$ cat src/rtl/acc_display.sv
// rtl/acc_display.sv - 6-bit value to two BCD digits via double-dabble, driving a 2-digit muxed 7-seg display
module acc_display #(
   parameter int REFRESH_DIV = 50000,
   parameter bit ACTIVE_LOW  = 1'b1,
   parameter bit BLANK_LZ    = 1'b1
) (
   input  logic       clk,
   input  logic       rst,
   input  logic [5:0] value,
   input  logic       load,
   output logic       busy,
   output logic       done,
   output logic [3:0] tens,
   output logic [3:0] ones,
   output logic [6:0] seg,
   output logic [1:0] an
);

   localparam int            CW      = (REFRESH_DIV > 2) ? $clog2(REFRESH_DIV) : 1;
   localparam logic [CW-1:0] CNT_MAX = CW'(REFRESH_DIV - 1);
   localparam logic          ST_IDLE = 1'b0;
   localparam logic          ST_CONV = 1'b1;
   localparam logic [6:0]    SEG_OFF = ACTIVE_LOW ? 7'h7F : 7'h00;
   localparam logic [1:0]    AN_OFF  = ACTIVE_LOW ? 2'b11 : 2'b00;

   logic          state;
   logic [5:0]    shreg;
   logic [7:0]    scratch;
   logic [2:0]    step;
   logic [7:0]    adj;
   logic [7:0]    nxt_scratch;
   logic [CW-1:0] cnt;
   logic          sel;
   logic [3:0]    disp_digit;
   logic [6:0]    pat;
   logic [1:0]    an_raw;

   function automatic logic [6:0] seg_pattern(input logic [3:0] d);
      logic [6:0] p;
      case (d)
         4'd0:    p = 7'h3F;
         4'd1:    p = 7'h06;
         4'd2:    p = 7'h5B;
         4'd3:    p = 7'h4F;
         4'd4:    p = 7'h66;
         4'd5:    p = 7'h6D;
         4'd6:    p = 7'h7D;
         4'd7:    p = 7'h07;
         4'd8:    p = 7'h7F;
         4'd9:    p = 7'h6F;
         default: p = 7'h00;
      endcase
      return p;
   endfunction

   // One double-dabble step: correct nibbles >= 5, then shift in the next binary bit.
   always_comb begin
      adj[7:4]    = (scratch[7:4] >= 4'd5) ? scratch[7:4] + 4'd3 : scratch[7:4];
      adj[3:0]    = (scratch[3:0] >= 4'd5) ? scratch[3:0] + 4'd3 : scratch[3:0];
      nxt_scratch = {adj[6:0], shreg[5]};
   end

   always_ff @(posedge clk) begin
      if (rst) begin
         state   <= ST_IDLE;
         busy    <= 1'b0;
         done    <= 1'b0;
         tens    <= 4'd0;
         ones    <= 4'd0;
         shreg   <= 6'd0;
         scratch <= 8'd0;
         step    <= 3'd0;
      end else begin
         done <= 1'b0;
         case (state)
            ST_IDLE: begin
               if (load) begin
                  shreg   <= value;
                  scratch <= 8'd0;
                  step    <= 3'd0;
                  busy    <= 1'b1;
                  state   <= ST_CONV;
               end
            end
            ST_CONV: begin
               scratch <= nxt_scratch;
               shreg   <= {shreg[4:0], 1'b0};
               step    <= step + 3'd1;
               if (step == 3'd5) begin
                  tens  <= nxt_scratch[7:4];
                  ones  <= nxt_scratch[3:0];
                  done  <= 1'b1;
                  busy  <= 1'b0;
                  state <= ST_IDLE;
               end
            end
            default: state <= ST_IDLE;
         endcase
      end
   end

   always_ff @(posedge clk) begin
      if (rst) begin
         cnt <= '0;
         sel <= 1'b0;
      end else if (cnt == CNT_MAX) begin
         cnt <= '0;
         sel <= ~sel;
      end else begin
         cnt <= cnt + 1'b1;
      end
   end

   // sel=0 scans the ones digit, sel=1 the tens digit.
   always_comb begin
      disp_digit = sel ? tens : ones;
      pat        = seg_pattern(disp_digit);
      if (sel && BLANK_LZ && (tens == 4'd0))
         pat = 7'h00;
      an_raw     = sel ? 2'b10 : 2'b01;
   end

   always_ff @(posedge clk) begin
      if (rst) begin
         seg <= SEG_OFF;
         an  <= AN_OFF;
      end else begin
         seg <= ACTIVE_LOW ? ~pat : pat;
         an  <= ACTIVE_LOW ? ~an_raw : an_raw;
      end
   end

endmodule

$ cat config.mk
export PLATFORM = ihp-sg13g2
export DESIGN_NAME = acc_display
export DESIGN_NICKNAME = d
export VERILOG_FILES = /design/src/rtl/acc_display.sv
export SDC_FILE = /design/constraint.sdc
export NUM_CORES = 1
export LEC_CHECK = 0
export BUFFER_PORTS_ARGS = -buffer_cell sg13g2_buf_2
export CAP_MARGIN = 5
export CELL_PAD_IN_SITES_DETAIL_PLACEMENT = 0
export CELL_PAD_IN_SITES_GLOBAL_PLACEMENT = 2
export CORE_UTILIZATION = 35
export CTS_BUF_LIST = sg13g2_buf_8
export DETAILED_ROUTE_END_ITERATION = 10
export PLACE_DENSITY_LB_ADDON = 0.2
export REMOVE_ABC_BUFFERS = 1
export SLEW_MARGIN = 0
export SYNTH_ARGS = -nofsm -noshare
export SYNTH_HDL_FRONTEND = slang
export SYNTH_SLANG_ARGS = --single-unit
$ cat constraint.sdc
create_clock -name clk -period 1.55 [get_ports clk]
set_clock_uncertainty 0.1 [all_clocks]
set_input_delay 0.0775 -clock clk [delete_from_list [all_inputs] [get_ports clk]]
set_output_delay 0.0775 -clock clk [all_outputs]
set_load 0.01 [all_outputs]
==> impl_results.md, run 1 <==
- Status: completed
- Core footprint: 13900 sq um
- Design Area, Final: 5860 sq um
- Post-Syn Area: 4970 sq um
- Pre-antenna DRT Iters: 4
- # placed instances: 384
- Final wirelength: around 7800 um
- # Taps: 0
- Post-synthesis compound-gate area fraction: 9.93%
- Root Buffer: buf_8
- Tcrit/Tclk final: 85.8%
- Yosys cell types: 28
- Initial Util: a little over a third
- Initial DRC Count: 81
- Max_slew headroom: about nine tenths
- WL Metal2: 4160 um
- Placer Congestion: 0.446
- # rows: 31
- Clk pin slew, worst setup/hold paths: 0.03 ns
- Commonest non-fill, non-tap cells in the layout: dfrbpq_1, tiehi, nor2_1
- Pleak: 520 nW
- DR vias/cell: approximately 5.2
- Dpl hpwl: ~6000 um
- Hold WS: 0.0421 ns
- Area delta synth->final: 17.8%
- Synth Register Bits: between 50 and 60
- Sequential-to-total area share from yosys stat: 53.2%
- Largest family of logic cells by synthesized area: simple AND/OR/NAND/NOR gates
- IO Count: 28
- Max VDD drop: 3.19 mV
- Share of the synthesized area in the top cell type: 53.2%
- Final setup viols: 0
- Slew Limit Fails: 0
- Routed wl Metal3: roughly 3600 um
- Total power: 2.79 mW
- Crit path max fanout: 8
- Cts hold-fix bufs: 1
- GR Overflow Total: 0
- Mapped Avg Cell Area: ~17 sq um
- Placed Area: approximately 5600 sq um
- Vias in the first global route: 2140
- Vias: 2067
- Worst Setup Path Type: register to register
- Max-Cap Viols: 0
- Power per cell area: around 480 nW/um^2
- Max-fanout violation count: 0
- R2R setup slack: between 0.2 and 0.25 ns
- Diode count: 0
- DR WL Metal4: between 50 and 60 um
- Setup crit start kind: register
- Antenna violations before repair: 0
- Synth Warn #: 1
- Hold/Removal Path Class: input port to register
- First-pass GRT wire length: about 13000 um
- Bufs on Longest Clock Path: 2
- Worst EP required: 1.51 ns
- GRT Total Usage: 4.79%
- Post-synthesis xor/xnor area fraction: under 10%
- Unrepaired setup endpoints after global routing: false
- Cell taking the most area after synthesis: dfrbpq_1
- Largest net degree at the start of global routing: 9
- Die area: 23800 sq um
- DR DRC count: 0
- Die W: 154 um
- Post-CTS Resized: 0
- Mux share of post-synthesis cell area: under 10%
- Fin. Hold Viols: 0
- Remaining antenna violation count after routing: 0
- Syn Inst Count: around 300
- Share of cells above drive strength 1: 11.9%
- Critical path endpoint category: register
- Worst path arrival time: 1.29 ns
- Nets@finish: 405
- Synth top area cells: dfrbpq_1, a21oi_1, nor2_1, xnor2_1, nor3_1
- CTS tree: built
- Post CTS Setup Buffer Count: 0
- Sink Count: 54
- # H-tree levels: 3
- Die Span Y: 154 um
- Worst-Margin Slew: 0.280 ns
- Worst skew pair latency: 0.17 ns
- Final Worst Setup Slack: 0.220 ns
- Post-layout min period: roughly 1.3 ns
- CTS buffer count: 9
- Simple-gate share of the synthesized area: 23.2%
- Max Clock Freq: 752 MHz
- Non-filler cells, final: approximately 400
- DR WL/cell: about 20 um
- DP Worst Slack: around 0.2 ns
- IO buf count: 27
cell usage after synthesis:
cell / count
or3_1: 1
or4_1: 2
nor4_1: 4
nor2_2: 10
inv_1: 14
nor2_1: 34
a22oi_1: 1
nand2_1: 20
and2_1: 4
xor2_1: 2
nand4_1: 5
nor3_1: 24
tiehi: 1
nor2b_1: 7
o21ai_1: 16
a21oi_1: 30
a221oi_1: 1
buf_1: 15
dfrbpq_1: 54
nand3b_1: 1
buf_8: 1
nand3_1: 11
nand2b_1: 2
buf_2: 2
mux2_1: 11
xnor2_1: 15
or2_1: 7
a21o_1: 4
report_power, final:
part / total, mW / switching, mW / internal (mW)
logic: 0.102 / 0.0646 / 0.0376
registers: 1.92 / 0.0117 / 1.91
clock network: 0.765 / 0.333 / 0.431
total: 2.79 / 0.409 / 2.38
area by class of cell:
type / count / area, sq um
clock buffer: 9 / 212
timing repair buffer: 51 / 430
clock inverter: 2 / 10.9
inverter: 14 / 76.2
tie: 54 / 392
fill: 883 / 8030
multi-input combinational: 212 / 2090
sequential: 54 / 2650
cells by family (layout without fill, tap and decap cells):
| family | Yosys count | after routing |
|---|---|---|
| AO/OA/AOI/OAI | 52 | 52 |
| XOR/XNOR | 17 | 17 |
| buffers and inverters | 32 | 76 |
| flip-flops | 54 | 54 |
| multiplexers | 11 | 11 |
| other | 1 | 54 |
| AND/OR/NAND/NOR | 132 | 132 |
metrics by stage:
| stage | util (%) | setup TNS, ns |
|---|---|---|
| 2_1_floorplan | - | -2.64 |
| 3_3_place_gp | 40.4 | 0 |
| 3_5_place_dp | 40.4 | 0 |
| 4_1_cts | 42.2 | 0 |
| 5_1_grt | 42.2 | 0 |
| 6_report | 42.2 | 0 |
critical path, stage by stage (launching register included):
cell,delay [ns]
dfrbpq_1,0.23
nand4_1,0.14
or4_1,0.24
o21ai_1,0.23
buf_2,0.22
nor2_1,0.06
worst paths after layout:
check / from / end / cells after the start
min: load / busy / 3
max: cnt[0] / cnt[5] / 5
min reg2reg: shreg[4] / shreg[5] / 2
max reg2reg: cnt[0] / cnt[5] / 5
sequential cells by signal, summed over array words and instances, names as in the netlist:
| name | count |
|---|---|
| cnt | 16 |
| scratch | 8 |
| seg | 7 |
| shreg | 6 |
| ones | 4 |
| tens | 4 |
| step | 3 |
| an | 2 |
| busy | 1 |
| done | 1 |
| sel | 1 |
| state | 1 |
per-layer routing:
layer	vias to the layer above	global-route usage, %	part of all wire, %
Metal1	1193	-	-
Metal2	862	11.7	53
Metal4	0	0	0.76
Metal3	12	7.86	46
Metal5	-	0	0
No activity file was read; power rests on OpenSTA's default activity.
==> run 2: changes to the inputs <==
--- a/config.mk
+++ b/config.mk
@@ -9,11 +9,12 @@
 export CAP_MARGIN = 5
 export CELL_PAD_IN_SITES_DETAIL_PLACEMENT = 0
 export CELL_PAD_IN_SITES_GLOBAL_PLACEMENT = 2
+export CORE_ASPECT_RATIO = 1.75
 export CORE_UTILIZATION = 35
 export CTS_BUF_LIST = sg13g2_buf_8
 export DETAILED_ROUTE_END_ITERATION = 10
 export PLACE_DENSITY_LB_ADDON = 0.2
-export REMOVE_ABC_BUFFERS = 1
+export SETUP_SLACK_MARGIN = 0.5
 export SLEW_MARGIN = 0
 export SYNTH_ARGS = -nofsm -noshare
 export SYNTH_HDL_FRONTEND = slang
==> run 2 against run 1 <==
Against the previous run:
- critical path depth is 1 lower
- die area is 1.4% higher
- global-route usage is 0.98 points higher
==> impl_results.md, run 2 (synthesized netlist as in run 1, its figures left out) <==
- Status: completed
- Die W: 125 um (-19%)
- Antenna violations before repair: 0 (unchanged)
- Setup TNS: 0 ns (unchanged)
- GRT Total Usage: 5.76% (+0.98 points)
- Core Util, Final: 45.7% (+3.6 points)
- Tcrit/Tclk final: 71.6% (-14 points)
- Max-fanout violation count: 0 (unchanged)
- Final setup viols: 0 (unchanged)
- Vias in the first global route: 2384 (+11%)
- Largest reg by FF count: cnt
- Fill count: 874 (-1.0%)
- Sw frac: 15.6% (+0.86 points)
- Final wirelength: 9470 um (+22%)
- Initial DRC Count: 99 (+22%)
- CP delay by family, top: simple AND/OR/NAND/NOR gates
- Setup crit start kind: register
- Internal: 2.39 mW (+0.73%)
- IO buf count: 27 (unchanged)
- Nets@finish: 438 (+8.1%)
- Remaining antenna violation count after routing: 0 (unchanged)
- Worst-Margin Slew: 0.268 ns (-0.0120 ns)
- Critical path endpoint category: register
- # H-tree levels: 3 (unchanged)
- Max-Cap Viols: 0 (unchanged)
- Sw Pwr: 0.441 mW (+7.7%)
- Max Clock Freq: 901 MHz (+20%)
- Most common cell after layout, fill and taps aside: tiehi
- Initial Util: 35.7% (-0.047 points)
- Die area: 24100 sq um (+1.4%)
- Power per cell area: 445 nW/um^2 (-6.3%)
- Crit-path cells: nand3_1 > nor4_1 > xnor2_1 > nor2_2
- Worst path arrival time: 1.07 ns (-0.22 ns)
- Largest net degree at the start of global routing: 9 (unchanged)
- CTS tree: built
- CTS buffer count: 9 (unchanged)
- Dpl hpwl: 6790 um (+14%)
- Sequential share of power: 67.7% (-1.2 points)
- Max FFs per register: 16 (unchanged)
- Clk pin slew, worst setup/hold paths: 0.03 ns (about the same)
- Share of cells above drive strength 1: 21.0% (+9.1 points)
- Hold/Removal Path Class: input port to register
- Area of the multi-input gates: 2190 sq um (+4.5%)
- IO Count: 28 (unchanged)
- Core footprint: 13900 sq um (+0.13%)
- # Taps: 0 (unchanged)
- Worst path slowest cell: nor4_1
- Crit path buf inv count: 0 (-1)
- Root Buffer: buf_8
- Post-layout min period: 1.11 ns (-0.221 ns)
- Diode count: 0 (unchanged)
- Vias: 2290 (+11%)
- Pre-antenna DRT Iters: 4 (unchanged)
- WL Metal2: 6000 um (+44%)
- Placer Congestion: 0.489 (+9.6%)
- # rows: 41 (+32%)
- Fin. Hold Viols: 0 (unchanged)
- Clock Power Share: 28.2% (+0.7 points)
- DR vias/cell: 5.28 (+1.1%)
- Max_slew headroom: 89.3% (+0.48 points)
- Area delta synth->final: 28.0%
- Slew Limit Fails: 0 (unchanged)
- Die Span Y: 193 um (+25%)
- Comb power frac: 4.1% (+0.4 points)
- GR Overflow Total: 0 (unchanged)
- Max VDD drop: 3.95 mV (+24%)
- First-pass GRT wire length: 15100 um (+16%)
- Register Area: 2660 sq um (+0.48%)
- DR DRC count: 0 (unchanged)
- Pleak: 495 nW (-4.9%)
- Crit path largest cell delay: 0.24 ns (about the same)
- Unrepaired setup endpoints after global routing: true
- DR WL/cell: 21.8 um (+11%)
- Commonest non-fill, non-tap cells in the layout: tiehi, dfrbpq_1, buf_1
- Crit path max fanout: 4 (-4)
- DR WL Metal4: 154 um (+160%)
- Worst skew pair latency: 0.18 ns (about the same)
- Largest registers: cnt: 16 flops, scratch: 8 flops, seg: 7 flops
- Routed wl Metal3: 3310 um (-7.0%)
- Worst Setup Path Type: register to register
- Worst EP required: 1.51 ns (about the same)
- Sink Count: 54 (unchanged)
- Bufs on Longest Clock Path: 2 (unchanged)
## run 2: changes by cell type in the layout (fill, tap and decap cells not counted), sizes merged
cell,previous run,this run
buf,59,93
dlygate4sd3,1,0
inv,16,21
## run 2: metal layers
| metal | up-vias | global-route usage (%) | share of wire [%] |
|---|---|---|---|
| Metal5 | - | 0 | 0 |
| Metal4 | 0 | 0 | 1.6 |
| Metal3 | 28 | 7.06 | 35 |
| Metal2 | 997 | 17.4 | 63 |
| Metal1 | 1265 | - | - |
## run 2: final cells by class
| cell class | instances | share of cell area (%) |
|---|---|---|
| multi-input cells | 212 | 34.4 |
| repair buffers | 84 | 12.6 |
| tie cells | 54 | 6.16 |
| inverters | 14 | 1.20 |
| flip-flops and latches | 54 | 41.8 |
| clock inverters | 7 | 0.599 |
| clock buffers | 9 | 3.34 |
## run 2: per-stage QoR
| stage | instance area [sq um] | instances | worst slack (ns) | hold slack, ns | power [mW] |
|---|---|---|---|---|---|
| global route | 6360 | 434 | 0.362 | 0.0113 | 2.95 |
| CTS | 6210 | 427 | 0.413 | 0.00236 | 2.87 |
| global placement | 5610 | 382 | 0.305 | 0.172 | 2.04 |
| detailed placement | 5610 | 382 | 0.296 | 0.180 | 2.04 |
| finish | 6360 | 434 | 0.441 | 0.0113 | 2.83 |
| floorplan | 5410 | 352 | 0.426 | 0.135 | 2.00 |
## run 2: power by group through the flow
| stage | Combinational [mW] | Clock (mW) | Sequential [mW] |
|---|---|---|---|
| global route | 0.132 | 0.894 | 1.92 |
| finish | 0.116 | 0.799 | 1.92 |
| floorplan | 0.0670 | 0 | 1.94 |
| global placement | 0.102 | 0 | 1.94 |
| detailed placement | 0.102 | 0 | 1.94 |
| CTS | 0.112 | 0.837 | 1.92 |
## run 2: worst paths after layout
check                             from  endpoint  slack (ns)  depth (start not counted)
worst max-delay path            cnt[6]   cnt[15]        0.44                          4
worst max register to register  cnt[6]   cnt[15]        0.44                          4
worst min-delay path               rst     an[0]        0.01                          2
worst min register to register    busy      busy        0.19                          2
## run 2: timing repair
action	CTS	global route
endpoints found under the hold margin	0	0
setup buffers	29	7
gates cloned	0	0
gates resized for setup	32	20
pin swaps	16	20
hold buffers	0	0
setup endpoints to repair	41	36
